--- src/rtl/multiphase_clk_divider.sv ---
// Multi-phase clock divider: a PHASES-bit Johnson counter divides clk_i by 2*PHASES,
// with period-aligned enable, illegal-state recovery, a load strobe and a stretched reset.
module multiphase_clk_divider #(
    parameter int PHASES   = 2,
    parameter int RST_HOLD = 3
) (
    input  logic              clk_i,
    input  logic              rst_i,
    input  logic              en_i,
    output logic [PHASES-1:0] clk_o,
    output logic              load_o,
    output logic              running_o,
    output logic              err_o,
    output logic              rst_o
);

    localparam logic [PHASES-1:0] ONE  = {{(PHASES-1){1'b0}}, 1'b1};
    localparam logic [PHASES-1:0] LAST = {1'b1, {(PHASES-1){1'b0}}};

    logic [PHASES-1:0]   q;
    logic [PHASES-1:0]   q_inv;
    logic [PHASES-1:0]   q_next;
    logic [RST_HOLD-1:0] hold;
    logic                adv;
    logic                illegal;
    logic                at_last;

    assign clk_o = q;
    assign rst_o = hold[RST_HOLD-1];

    // A Johnson code is a run of 1s anchored at the LSB, or its complement
    // (a run anchored at the MSB); x & (x+1) is zero only for an LSB-anchored run.
    always_comb begin
        q_inv   = ~q;
        illegal = ((q & (q + ONE)) != '0) && ((q_inv & (q_inv + ONE)) != '0);
        adv     = ~rst_o & (en_i | (q != '0));
        at_last = (q == LAST);
        q_next  = q;
        if (illegal) begin
            q_next = '0;
        end else if (adv) begin
            q_next = {q[PHASES-2:0], ~q[PHASES-1]};
        end
    end

    always_ff @(posedge clk_i or posedge rst_i) begin
        if (rst_i) begin
            q         <= '0;
            hold      <= '1;
            load_o    <= 1'b0;
            running_o <= 1'b0;
            err_o     <= 1'b0;
        end else begin
            hold      <= hold << 1;
            q         <= q_next;
            err_o     <= illegal;
            // Wrap from 10..0 back to 0 marks the start of a new divided period.
            load_o    <= ~illegal & adv & at_last;
            running_o <= (q_next != '0) | (adv & en_i);
        end
    end

endmodule

--- config.mk ---
export PLATFORM = asap7
export DESIGN_NAME = multiphase_clk_divider
export DESIGN_NICKNAME = d
export VERILOG_FILES = /design/src/rtl/multiphase_clk_divider.sv
export SDC_FILE = /design/constraint.sdc
export NUM_CORES = 1
export LEC_CHECK = 0
export ABC_AREA = 0
export CAP_MARGIN = 5
export CORE_AREA = 1 1 5.1 5.3
export CORNER = TC
export CTS_BUF_LIST = BUFx8_ASAP7_75t_R
export DETAILED_ROUTE_END_ITERATION = 8
export DIE_AREA = 0 0 6.1 6.3
export DONT_BUFFER_PORTS = 1
export PLACE_DENSITY = 0.39
export SYNTH_ARGS = -nofsm -noshare
export SYNTH_HDL_FRONTEND = slang
export SYNTH_SLANG_ARGS = --single-unit
export TNS_END_PERCENT = 10
--- constraint.sdc ---
# times in ps, capacitances in fF
create_clock -name clk_i -period 190 [get_ports clk_i]
set_input_delay 38 -clock clk_i [delete_from_list [all_inputs] [get_ports clk_i]]
set_output_delay 38 -clock clk_i [all_outputs]
set_load 3 [all_outputs]
--- asap7_excerpts/config.mk ---
# Some lines of asap7/config.mk
# A value set with ?= is a default, which the design's own settings replace.
export DONT_USE_CELLS          = *x1p*_ASAP7* *xp*_ASAP7*
export DONT_USE_CELLS          += SDF* ICG*
export MIN_ROUTING_LAYER       ?= M2
export MIN_CLK_ROUTING_LAYER   ?= M4
export MAX_ROUTING_LAYER       ?= M7
--- asap7_excerpts/tech.lef ---
# Some lines of asap7/lef/asap7_tech_1x_201209.lef
LAYER M1
  TYPE ROUTING ;
  DIRECTION VERTICAL ;
  PITCH 0.036 ;
  WIDTH 0.018 ;
END M1
LAYER M2
  TYPE ROUTING ;
  DIRECTION HORIZONTAL ;
  WIDTH 0.018 ;
  PITCH 0.045 0.036 ;
END M2
LAYER M3
  TYPE ROUTING ;
  DIRECTION VERTICAL ;
  PITCH 0.036 ;
  WIDTH 0.018 ;
END M3
LAYER M4
  TYPE ROUTING ;
  DIRECTION HORIZONTAL ;
  PITCH 0.048 ;
  WIDTH 0.024 ;
END M4
LAYER M5
  TYPE ROUTING ;
  DIRECTION VERTICAL ;
  PITCH 0.048 ;
  WIDTH 0.024 ;
END M5
LAYER M6
  TYPE ROUTING ;
  DIRECTION HORIZONTAL ;
  PITCH 0.064 ;
  WIDTH 0.032 ;
END M6
LAYER M7
  TYPE ROUTING ;
  DIRECTION VERTICAL ;
  PITCH 0.064 ;
  WIDTH 0.032 ;
  TYPE ROUTING ;
  DIRECTION VERTICAL ;
END M7
# Some lines of asap7/lef/asap7sc7p5t_28_R_1x_220121a.lef
SITE asap7sc7p5t
  CLASS CORE ;
  SIZE 0.054 BY 0.270 ;
END asap7sc7p5t
--- asap7_excerpts/setRC.tcl ---
# Some lines of asap7/setRC.tcl
# Resistance in kohm and capacitance in fF, per um of wire. Final timing uses extracted values instead.
set_layer_rc -layer M2 -resistance 4.62311E-02 -capacitance 1.84542E-01
set_layer_rc -layer M3 -resistance 3.63251E-02 -capacitance 1.53955E-01
set_layer_rc -layer M4 -resistance 2.03083E-02 -capacitance 1.89434E-01
set_layer_rc -layer M5 -resistance 1.93005E-02 -capacitance 1.71593E-01
set_layer_rc -layer M6 -resistance 1.18619E-02 -capacitance 1.76146E-01
set_layer_rc -layer M7 -resistance 1.25311E-02 -capacitance 1.47030E-01
set_wire_rc -signal -resistance 3.23151E-02 -capacitance 1.73323E-01
set_wire_rc -clock -resistance 5.13971E-02 -capacitance 1.44549E-01
--- asap7_excerpts/cells.lib ---
/* Excerpt of the cell library that the flow read, with its values unchanged. Cells: for some kinds
   of gate, the type with the most instances after synthesis of the first run. It also covers part
   of the worst setup path after layout of the first run. Some of that path's arcs have their delay
   table, in full. Units and nominal conditions, the same in each file, are given once. Everything
   else is left out. */
/* asap7/lib/NLDM/asap7sc7p5t_INVBUF_RVT_TT_nldm_220122.lib.gz */
library (asap7sc7p5t_INVBUF_RVT_TT_nldm_211120) {
  delay_model : table_lookup;
  capacitive_load_unit (1,ff);
  leakage_power_unit : "1pW";
  time_unit : "1ps";
  voltage_unit : "1V";
  nom_temperature : 25;
  nom_voltage : 0.7;
  operating_conditions (PVT_0P7V_25C) {
    process : 1;
    temperature : 25;
    voltage : 0.7;
  }
  lu_table_template (delay_template_7x7_x1) {
    variable_1 : input_net_transition;
    variable_2 : total_output_net_capacitance;
  }
  cell (INVx1_ASAP7_75t_R) {
    area : 0.04374;
    leakage_power () {
      value : 51.1588;
    }
    pin (Y) {
      direction : output;
      function : "!A";
      max_capacitance : 46.08;
    }
    pin (A) {
      direction : input;
      capacitance : 0.619928;
      rise_capacitance : 0.619928;
      fall_capacitance : 0.619647;
    }
  }
  cell (INVx2_ASAP7_75t_R) {
    area : 0.05832;
    pin (Y) {
      direction : output;
      function : "!A";
      max_capacitance : 92.16;
      timing () {
        related_pin : "A";
        timing_sense : negative_unate;
        timing_type : combinational;
        cell_rise (delay_template_7x7_x1) {
          index_1 ("5, 10, 20, 40, 80, 160, 320");
          index_2 ("1.44, 2.88, 5.76, 11.52, 23.04, 46.08, 92.16");
          values ( \
            "6.49347, 9.41474, 15.2047, 26.5584, 49.3146, 94.8683, 185.85", \
            "8.27935, 11.1874, 16.9408, 28.3718, 51.0889, 96.5722, 187.521", \
            "11.0707, 14.8192, 20.7805, 32.1129, 54.7735, 100.292, 191.147", \
            "14.8689, 20.0835, 27.8112, 39.6002, 62.1793, 107.58, 198.812", \
            "20.0249, 27.2426, 38.1003, 53.869, 77.4781, 122.866, 213.88", \
            "27.0267, 36.9854, 52.263, 74.0819, 105.708, 153.744, 243.782", \
            "36.7686, 50.5268, 71.2707, 101.886, 145.512, 209.626, 305.512" \
          );
        }
      }
    }
    pin (A) {
      direction : input;
      capacitance : 1.19281;
      rise_capacitance : 1.19281;
      fall_capacitance : 1.19161;
    }
  }
}
/* asap7/lib/NLDM/asap7sc7p5t_SEQ_RVT_TT_nldm_220123.lib */
library (asap7sc7p5t_SEQ_RVT_TT_nldm_220123) {
  lu_table_template (delay_template_7x7) {
    variable_1 : input_net_transition;
    variable_2 : total_output_net_capacitance;
  }
  cell (DFFASRHQNx1_ASAP7_75t_R) {
    area : 0.37908;
    leakage_power () {
      value : 288.555;
    }
    pin (QN) {
      direction : output;
      function : "IQN";
      max_capacitance : 46.08;
      timing () {
        related_pin : "CLK";
        timing_sense : non_unate;
        timing_type : rising_edge;
        cell_fall (delay_template_7x7) {
          index_1 ("5, 10, 20, 40, 80, 160, 320");
          index_2 ("0.72, 1.44, 2.88, 5.76, 11.52, 23.04, 46.08");
          values ( \
            "52.3163, 58.133, 67.2161, 80.6453, 102.26, 141.037, 216.121", \
            "54.0278, 59.8579, 68.9454, 82.3745, 103.994, 142.767, 217.848", \
            "57.3852, 63.2169, 72.3062, 85.7377, 107.359, 146.133, 221.215", \
            "63.0432, 68.8819, 77.9739, 91.4094, 113.046, 151.79, 226.828", \
            "71.2421, 77.1001, 86.1947, 99.6339, 121.274, 160.028, 235.072", \
            "82.509, 88.3227, 97.4044, 110.844, 132.466, 171.227, 246.26", \
            "97.6352, 103.419, 112.47, 125.896, 147.549, 186.348, 261.403" \
          );
        }
      }
    }
    pin (CLK) {
      direction : input;
      capacitance : 0.462899;
      rise_capacitance : 0.462899;
      fall_capacitance : 0.461096;
    }
    pin (D) {
      direction : input;
      capacitance : 0.561679;
      rise_capacitance : 0.561679;
      fall_capacitance : 0.558755;
    }
    pin (RESETN) {
      direction : input;
      capacitance : 0.73979;
      rise_capacitance : 0.73979;
      fall_capacitance : 0.737324;
    }
    pin (SETN) {
      direction : input;
      capacitance : 1.07945;
      rise_capacitance : 1.07724;
      fall_capacitance : 1.07945;
    }
    ff (IQN,IQNN) {
      clear : "!SETN";
      clocked_on : "CLK";
      next_state : "!D";
      preset : "!RESETN";
    }
  }
}
/* asap7/lib/NLDM/asap7sc7p5t_SIMPLE_RVT_TT_nldm_211120.lib.gz */
library (asap7sc7p5t_SIMPLE_RVT_TT_nldm_211120) {
  cell (NAND2x1_ASAP7_75t_R) {
    area : 0.08748;
    leakage_power () {
      value : 91.2355;
    }
    pin (Y) {
      direction : output;
      function : "(!A) + (!B)";
      max_capacitance : 46.08;
    }
    pin (A) {
      direction : input;
      capacitance : 0.990183;
      rise_capacitance : 0.990183;
      fall_capacitance : 0.953971;
    }
    pin (B) {
      direction : input;
      capacitance : 0.990331;
      rise_capacitance : 0.988843;
      fall_capacitance : 0.990331;
    }
  }
}
# Cells and area after synthesis of the first run, for the excerpt's cell types
# synth_cell_usage
lib_cell	count	area_um2
DFFASRHQNx1	7	2.654
INVx1	7	0.306
NAND2x1	2	0.175
INVx2	1	0.058
types not in the excerpt (8)	8	0.875
all cells	25	4.068

# Slew, load and delay along the final worst setup path of the first run
# Extracted parasitics: loads include the wires, and delays are computed at the effective capacitance, not at the whole load.
# layout_launch
path_kind	flip-flop to output port
launch_clk_at_ps	41.0
# layout_arcs
lib_cell	pins	edge_in_out	wire_delay_in_ps	input_transition_ps	fanout	output_load_fF	cell_delay_ps
DFFASRHQNx1	CLK to QN	rise to fall	0.0	9.9	3	3.07	69.7
INVx2	A to Y	fall to rise	0.3	39.9	3	5.17	25.8
# layout_path_end
arrival_time_ps	137.5
t_required_ps	152.0
slack_ps	14.5

==> summary.txt, run 1 <==
class of the tightest hold or removal check: in -> async
Skew-Pair Late Insertion Delay: 41 ps
post-synthesis instance area: 4.07 um2
combinational family with the most area after synthesis: simple AND/OR/NAND/NOR gates
achievable frequency: 5.70 GHz
vias per inst: 3.09
maximum fanout encountered on the critical timing path: 3
TritonCTS clock tree: built
Critical Path Source: clk_o[1]
setup repair after global routing missed its margin: false
area overhead of the layout relative to synthesis: 47.3%
global route total overflow: 0
Arrival @ worst endpoint: 137 ps
height of the die: 6.30 um
worst reg2reg path startpoint: hold[2]
simple-gate share of the synthesized area: 0.158
count of vias placed by the detailed router: 210
CP peak stage delay: 70 ps
CTS max path bufs: 2
final-layout worst hold slack: 10.1 ps
synth top area cells: DFFASRHQNx1_ASAP7_75t_R (65%), INVx1_ASAP7_75t_R (7.5%), NAND3x2_ASAP7_75t_R (7.2%), NAND2x1_ASAP7_75t_R (4.3%), AOI22x1_ASAP7_75t_R (3.6%)
Least-Margin Pin Slew: 66.4 ps
number of synthesis warnings: 1
area after detailed placement: 5.26 um2
ports placed on the boundary: 9
Period Utilization, post-route: 0.924
total detailed-routing wirelength: 53 um
PortBufs: 0
cell type group with the largest total delay on the critical path: flip-flops
wire length per cell: 0.779 um
sum of M3 wire segment lengths after detailed routing: 28 um
worst ir drop on vdd: 6890 uV
top cell type by total area after synthesis: DFFASRHQNx1_ASAP7_75t_R
fraction of final layout cells with drive strength greater than 1: 0.263
highest metal layer used by the detailed router: M5
total count of max-transition violations in the final report: 0
number of diodes added for antenna fixing: 0
library cell contributing the largest single delay on the critical path: DFFASRHQNx1_ASAP7_75t_R
result of the run: completed
first-pass GRT wire length: 88 um
total chip power: 0.137 mW
count of antenna-violating nets left after detailed routing: 0
sink count of the clock tree: 7
horizontal die dimension: 6.10 um
power density over cell area: 22800 mW/mm2
M4 Routed Length: 8 um
global-route total usage across every layer: 0.0210
die area: 38.4 um2
post-layout worst setup margin: 14.5 ps
Distinct cells, synth: 12
worst-path cell chain: INVx2
level count of the clock H-tree: 1
Post-layout nets: 42
standby leakage power: 3.11 nW
post-placement worst setup slack: 32.9 ps
maximum number of pins on one net before global-route repair: 8
minimum period implied by the final worst setup slack: 175 ps
number of gates resized after cts: 0
total DRC errors in the routed layout: 0
number of flip-flops and latches in the synthesized netlist: 7
initial core utilization: 0.248
complex-gate fraction of the synthesized area: 0.0609
relative max-transition margin: 0.793
Final Setup Violations: 0
total clock buffers created by CTS: 3
placeable core region: 16.4 um2
estimated wirelength of the detail-placed design: 45.3 um
most common library cell in the layout ignoring fill and taps: INVx1_ASAP7_75t_R
Setup Total Neg Slack: 0 ps
final instance area: 5.99 um2
row cnt: 15
Adder-Cell Fraction of Synth Area: 0
Worst Setup Path Type: reg -> out
DRT Pass-1 Iters: 2
WP buf/inv: 1
post-synth top area share: 0.652
number of global-route vias before repair: 219
wire length on M2: 13 um
clk root buf: BUFx8_ASAP7_75t_R
Crit. End Element: output pin
sequential area share after synthesis: 0.652
number of instances in the synthesized netlist: 25
count of final hold-check violations: 0
post-synthesis share of cell area spent on xor and xnor gates: 0
final weighted congestion of routability-driven global placement: 0.459
register clock-pin slew on the reported worst setup and hold paths: 10 ps
Data required, critical path: 152 ps
Post-Syn Area per Cell: 0.163 um2
commonest cells after routing, fill and taps aside: INVx1_ASAP7_75t_R (8), DFFASRHQNx1_ASAP7_75t_R (7), TIEHIx1_ASAP7_75t_R (7)
number of violations of the max-capacitance limit: 0
DR iter-0 viols: 5
Post-Route Skew: 0.750 ps
Worst setup SP type: flip-flop
## metrics by stage
step / utilization / instances
3_5_place_dp: 0.321 / 62
6_report: 0.365 / 68
2_1_floorplan: - / 32
3_3_place_gp: 0.321 / 62
4_1_cts: 0.365 / 68
5_1_grt: 0.365 / 68
## where the power goes
part | switching [mW] | internal, mW
clock | 0.0168 | 0.0541
sequential | 0.00315 | 0.0417
combinational | 0.0141 | 0.00685
total | 0.0341 | 0.103
## state kept, by name, indices dropped and copies added (netlist names)
signal and flops:
running_o 1, clk_o 2, load_o 1, hold 3
## cell families (layout without fill, tap and decap cells)
family                 count (synthesis)  in the layout
buffers and inverters                  9             15
AO/OA/AOI/OAI                          2              2
flip-flops                             7              7
other                                  2              9
AND/OR/NAND/NOR                        5              5
## path summary, 6_finish.rpt
kind / to / slack (ps) / cells after the start
setup reg to reg: running_o / 39 / 3
max in group asynchronous: hold[0] / 143 / 2
hold reg to reg: hold[2] / 48 / 1
setup / recovery: clk_o[1] / 15 / 1
min in group clk_i: running_o / 12 / 2
hold / removal: running_o / 10 / 2
## synthesized netlist by cell type
master and n:
DFFASRHQNx1_ASAP7_75t_R 7, INVx1_ASAP7_75t_R 7, NAND2x1_ASAP7_75t_R 2, AOI22x1_ASAP7_75t_R 1, BUFx2_ASAP7_75t_R 1, INVx2_ASAP7_75t_R 1
NAND3x2_ASAP7_75t_R 1, NOR2x1_ASAP7_75t_R 1, OA21x2_ASAP7_75t_R 1, OR2x2_ASAP7_75t_R 1, TIEHIx1_ASAP7_75t_R 1, TIELOx1_ASAP7_75t_R 1
## worst register-to-register path: stages (launching register included)
cell and delay (ps):
DFFASRHQNx1_ASAP7_75t_R 59, BUFx3_ASAP7_75t_R 28, OR2x2_ASAP7_75t_R 29, NAND3x2_ASAP7_75t_R 17
## per-layer routing
metal | global-route usage | up-vias
M1 | - | 83
M2 | 0.0260 | 105
M3 | 0.0415 | 17
M4 | 0.0264 | 5
M5 | 0.0109 | 0
M6 | 0 | 0
M7 | 0 | -
## final cells by class
class | count | area [um2]
fillers | 86 | 10.4
flip-flops and latches | 7 | 2.65
multi-input cells | 7 | 0.889
well taps | 30 | 0.875
clock buffers | 3 | 0.525
tie cells | 9 | 0.394
inverters | 8 | 0.365
repair buffers | 3 | 0.248
clock inverters | 1 | 0.0437
## what timing repair did
item / in CTS / in global routing
hold buffers: 1 / 0
endpoints found under the setup margin: 1 / 0
hold endpoints to repair: 4 / 0
setup buffers: 1 / 0
(Power assumes the default switching activity.)
==> run 2, diff against run 1 <==
GPL_TIMING_DRIVEN = 0   (was default)
==> summary.txt, run 2 (synthesis results as in run 1) <==
count of vias placed by the detailed router: 232
Setup Total Neg Slack: 0 ps
placeable core region: 16.4 um2
Final Setup Violations: 0
Worst setup SP type: flip-flop
area overhead of the layout relative to synthesis: 49.5%
commonest cells after routing, fill and taps aside: INVx1_ASAP7_75t_R (7), DFFASRHQNx1_ASAP7_75t_R (7), TIEHIx1_ASAP7_75t_R (7)
number of global-route vias before repair: 254
wire length per cell: 0.841 um
Post-layout nets: 43
core occupancy in the finished layout: 0.371
DRT Pass-1 Iters: 2
Finished Layout Cells: 69
fillers: 89
number of diodes added for antenna fixing: 0
Most flops, register: hold
Worst Setup Path Type: reg -> out
estimated wirelength of the detail-placed design: 46 um
die area: 38.4 um2
Arrival @ worst endpoint: 137 ps
sum of M3 wire segment lengths after detailed routing: 26 um
post-placement worst setup slack: 29.7 ps
height of the die: 6.30 um
Data required, critical path: 152 ps
worst flop-to-flop path endpoint: running_o
vias per inst: 3.36
first-pass GRT wire length: 104 um
number of cells on the critical path: 1
row cnt: 15
CTS max path bufs: 2
fraction of final layout cells with drive strength greater than 1: 0.308
M4 Routed Length: 8 um
maximum fanout encountered on the critical timing path: 3
cell count after placement: 62
total detailed-routing wirelength: 58 um
FF-to-FF setup slack: 32 ps
power density over cell area: 22700 mW/mm2
Skew-Pair Late Insertion Delay: 41 ps
maximum number of pins on one net before global-route repair: 8
result of the run: completed
clk root buf: BUFx8_ASAP7_75t_R
Crit. End Element: output pin
setup repair after global routing missed its margin: false
total DRC errors in the routed layout: 0
level count of the clock H-tree: 1
horizontal die dimension: 6.10 um
worst-path cell chain: INVx2
global-route total usage across every layer: 0.0252
relative max-transition margin: 0.784
number of violations of the max-capacitance limit: 0
global route total overflow: 0
initial core utilization: 0.248
sink count of the clock tree: 7
minimum period implied by the final worst setup slack: 175 ps
worst reg2reg path startpoint: hold[2]
DR iter-0 viols: 2
standby leakage power: 3.27 nW
ports placed on the boundary: 9
WP buf/inv: 1
total clock buffers created by CTS: 3
cell type group with the largest total delay on the critical path: flip-flops
R2R depth: 3
Least-Margin Pin Slew: 69.3 ps
worst ir drop on vdd: 4280 uV
max reg flops: 3
register clock-pin slew on the reported worst setup and hold paths: 10 ps
class of the tightest hold or removal check: in -> async
final weighted congestion of routability-driven global placement: 0.457
PortBufs: 0
total count of max-transition violations in the final report: 0
CP peak stage delay: 69 ps
count of antenna-violating nets left after detailed routing: 0
post-layout worst setup margin: 15.0 ps
count of final hold-check violations: 0
wire length on M2: 16 um
Period Utilization, post-route: 0.921
achievable frequency: 5.71 GHz
highest metal layer used by the detailed router: M5
TritonCTS clock tree: built
Post-Route Skew: 0.431 ps
library cell contributing the largest single delay on the critical path: DFFASRHQNx1_ASAP7_75t_R
==> run 2: where the power goes <==
group	switching (mW)	total (mW)	internal (mW)
clock network	0.0180	0.0721	0.0541
logic	0.0146	0.0217	0.00716
registers	0.00285	0.0445	0.0416
==> run 2: worst register-to-register path, delay by kind of cell, from the launching register on <==
| family | cells | stage delay, ps |
|---|---|---|
| AND/OR/NAND/NOR | 2 | 46 |
| buffers and inverters | 1 | 30 |
| flip-flops | 1 | 64 |
==> run 2: what timing repair did <==
action	in CTS	in global routing
endpoints found under the setup margin	2	1
setup buffers	1	1
resized for setup	1	0
hold buffers	1	0
hold endpoints to repair	4	0
pin swaps	0	0
==> run 2: layout make-up <==
class,instances,area [um2],share of cell area
Tap cell,30,0.875,0.144
Clock inverter,1,0.0437,0.00719
Tie cell,9,0.394,0.0647
Multi-Input combinational cell,7,0.889,0.146
Sequential cell,7,2.65,0.436
Timing Repair Buffer,3,0.248,0.0408
Clock buffer,3,0.525,0.0863
Buffer,1,0.0729,0.0120
Inverter,8,0.379,0.0624
==> run 2: stage by stage <==
step                      hold WS (ps)  instance area (um2)  power (mW)
after floorplan                   33.4                 4.37      0.0629
after global placement            36.7                 5.25      0.0642
after detailed placement          38.0                 5.25      0.0645
after CTS                         11.8                 5.99       0.139
after global routing              12.4                 6.08       0.143
final                             10.9                 6.08       0.138
==> run 2: routing by layer <==
metal | vias to the layer above | track usage
M7 | - | 0
M6 | 0 | 0
M5 | 0 | 0.0272
M4 | 9 | 0.0241
M3 | 20 | 0.0391
M2 | 118 | 0.0383
M1 | 85 | -
==> run 2: how the worst max path moves through the flow <==
stage / startpoint / end / slack [ps]
floorplan: hold[2] / running_o / 36
global placement: hold[2] / running_o / 31
detailed placement: hold[2] / running_o / 30
CTS: hold[2] / rst_o / 2
global route: clk_o[1] / clk_o[1] / 12
finish: clk_o[1] / clk_o[1] / 15
==> run 3, diff against run 2 <==
clock period = 215 ps   (was 190 ps; I/O delays follow)
==> summary.txt, run 3 (synthesis results as in run 1) <==
result of the run: completed
global-route total usage across every layer: 0.0245
initial core utilization: 0.248
standby leakage power: 3.03 nW
cell count after placement: 62
wire length per cell: 0.881 um
area after detailed placement: 5.25 um2
Worst Setup Path Type: reg -> out
maximum fanout encountered on the critical timing path: 4
placeable core region: 16.4 um2
Setup Total Neg Slack: 0 ps
Final Setup Violations: 0
CP peak stage delay: 82 ps
number of global-route vias before repair: 242
row cnt: 15
fraction of final layout cells with drive strength greater than 1: 0.243
achievable frequency: 4.95 GHz
estimated wirelength of the detail-placed design: 46 um
commonest cells after routing, fill and taps aside: INVx1_ASAP7_75t_R (8), DFFASRHQNx1_ASAP7_75t_R (7), TIEHIx1_ASAP7_75t_R (7)
die area: 38.4 um2
sink count of the clock tree: 7
worst ir drop on vdd: 3750 uV
Post-layout nets: 41
first-pass GRT wire length: 100 um
WP buf/inv: 1
clk root buf: BUFx8_ASAP7_75t_R
Crit. End Element: output pin
buffer count from post-CTS setup fixing: 0
CTS max path bufs: 2
most common library cell in the layout ignoring fill and taps: INVx1_ASAP7_75t_R
relative max-transition margin: 0.782
cell type group with the largest total delay on the critical path: flip-flops
Least-Margin Pin Slew: 69.9 ps
Most flops, register: hold
vias per inst: 3.39
total detailed-routing wirelength: 59 um
Skew-Pair Late Insertion Delay: 41 ps
post-placement worst setup slack: 54.7 ps
FF-to-FF setup slack: 58 ps
library cell contributing the largest single delay on the critical path: DFFASRHQNx1_ASAP7_75t_R
total clock buffers created by CTS: 3
post-layout worst setup margin: 12.8 ps
number of gates resized after cts: 0
total count of max-transition violations in the final report: 0
DR iter-0 viols: 2
Worst setup SP type: flip-flop
worst reg2reg path startpoint: clk_o[0]
max reg flops: 3
minimum period implied by the final worst setup slack: 202 ps
PortBufs: 0
worst-path cell chain: INVx1
count of antenna-violating nets left after detailed routing: 0
count of vias placed by the detailed router: 227
maximum number of pins on one net before global-route repair: 8
DRT Pass-1 Iters: 2
power density over cell area: 20400 mW/mm2
Data required, critical path: 172 ps
setup repair after global routing missed its margin: false
register clock-pin slew on the reported worst setup and hold paths: 10 ps
Period Utilization, post-route: 0.940
R2R depth: 2
worst flop-to-flop path endpoint: clk_o[1]
height of the die: 6.30 um
Finished Layout Cells: 67
total DRC errors in the routed layout: 0
number of diodes added for antenna fixing: 0
number of violations of the max-capacitance limit: 0
ports placed on the boundary: 9
global route total overflow: 0
count of final hold-check violations: 0
final weighted congestion of routability-driven global placement: 0.457
TritonCTS clock tree: built
area overhead of the layout relative to synthesis: 44.8%
Post-Route Skew: 0.412 ps
class of the tightest hold or removal check: in -> async
horizontal die dimension: 6.10 um
final instance area: 5.89 um2
Arrival @ worst endpoint: 159 ps
level count of the clock H-tree: 1
run 3: worst max path at each step:
stage / start / endpoint / slack [ps] / depth (start not counted)
4_1_cts: clk_o[0] / clk_o[0] / 13 / 1
3_5_place_dp: hold[2] / running_o / 55 / 2
5_1_grt: clk_o[0] / clk_o[0] / 9 / 1
6_report: clk_o[0] / clk_o[0] / 13 / 1
3_3_place_gp: hold[2] / running_o / 56 / 2
2_1_floorplan: hold[2] / running_o / 61 / 2
run 3: through the flow:
stage | total power [mW] | hold slack, ps | utilization
final | 0.120 | 15.9 | 0.359
after global routing | 0.124 | 17.4 | 0.359
after global placement | 0.0567 | 41.7 | 0.320
after floorplan | 0.0556 | 38.4 | -
after detailed placement | 0.0570 | 43.0 | 0.320
after CTS | 0.121 | 16.8 | 0.359
run 3: power breakdown:
group / internal (mW) / switching [mW] / leakage [nW]
Sequential: 0.0368 / 0.00469 / 1.24
Clock: 0.0478 / 0.0159 / 0.742
Combinational: 0.00476 / 0.0104 / 1.05
run 3: per-layer routing:
metal	global-route usage	vias up	wire length (um)
M1	-	81	-
M2	0.0362	121	17
M3	0.0374	16	27
M4	0.0241	9	7
M5	0.0272	0	7
M6	0	0	0
M7	0	-	0
run 3: area by class of cell:
class | instances | area, um2
fill | 89 | 10.5
clock buffer | 3 | 0.525
sequential | 7 | 2.65
timing repair buffer | 1 | 0.0729
clock inverter | 1 | 0.0437
tap | 30 | 0.875
multi-input combinational | 7 | 0.889
buffer | 1 | 0.0729
tie | 9 | 0.394
inverter | 8 | 0.365
run 3: what timing repair did:
action,CTS,global route
setup endpoints to repair,0,0
hold buffers,1,0
hold endpoints to repair,4,0
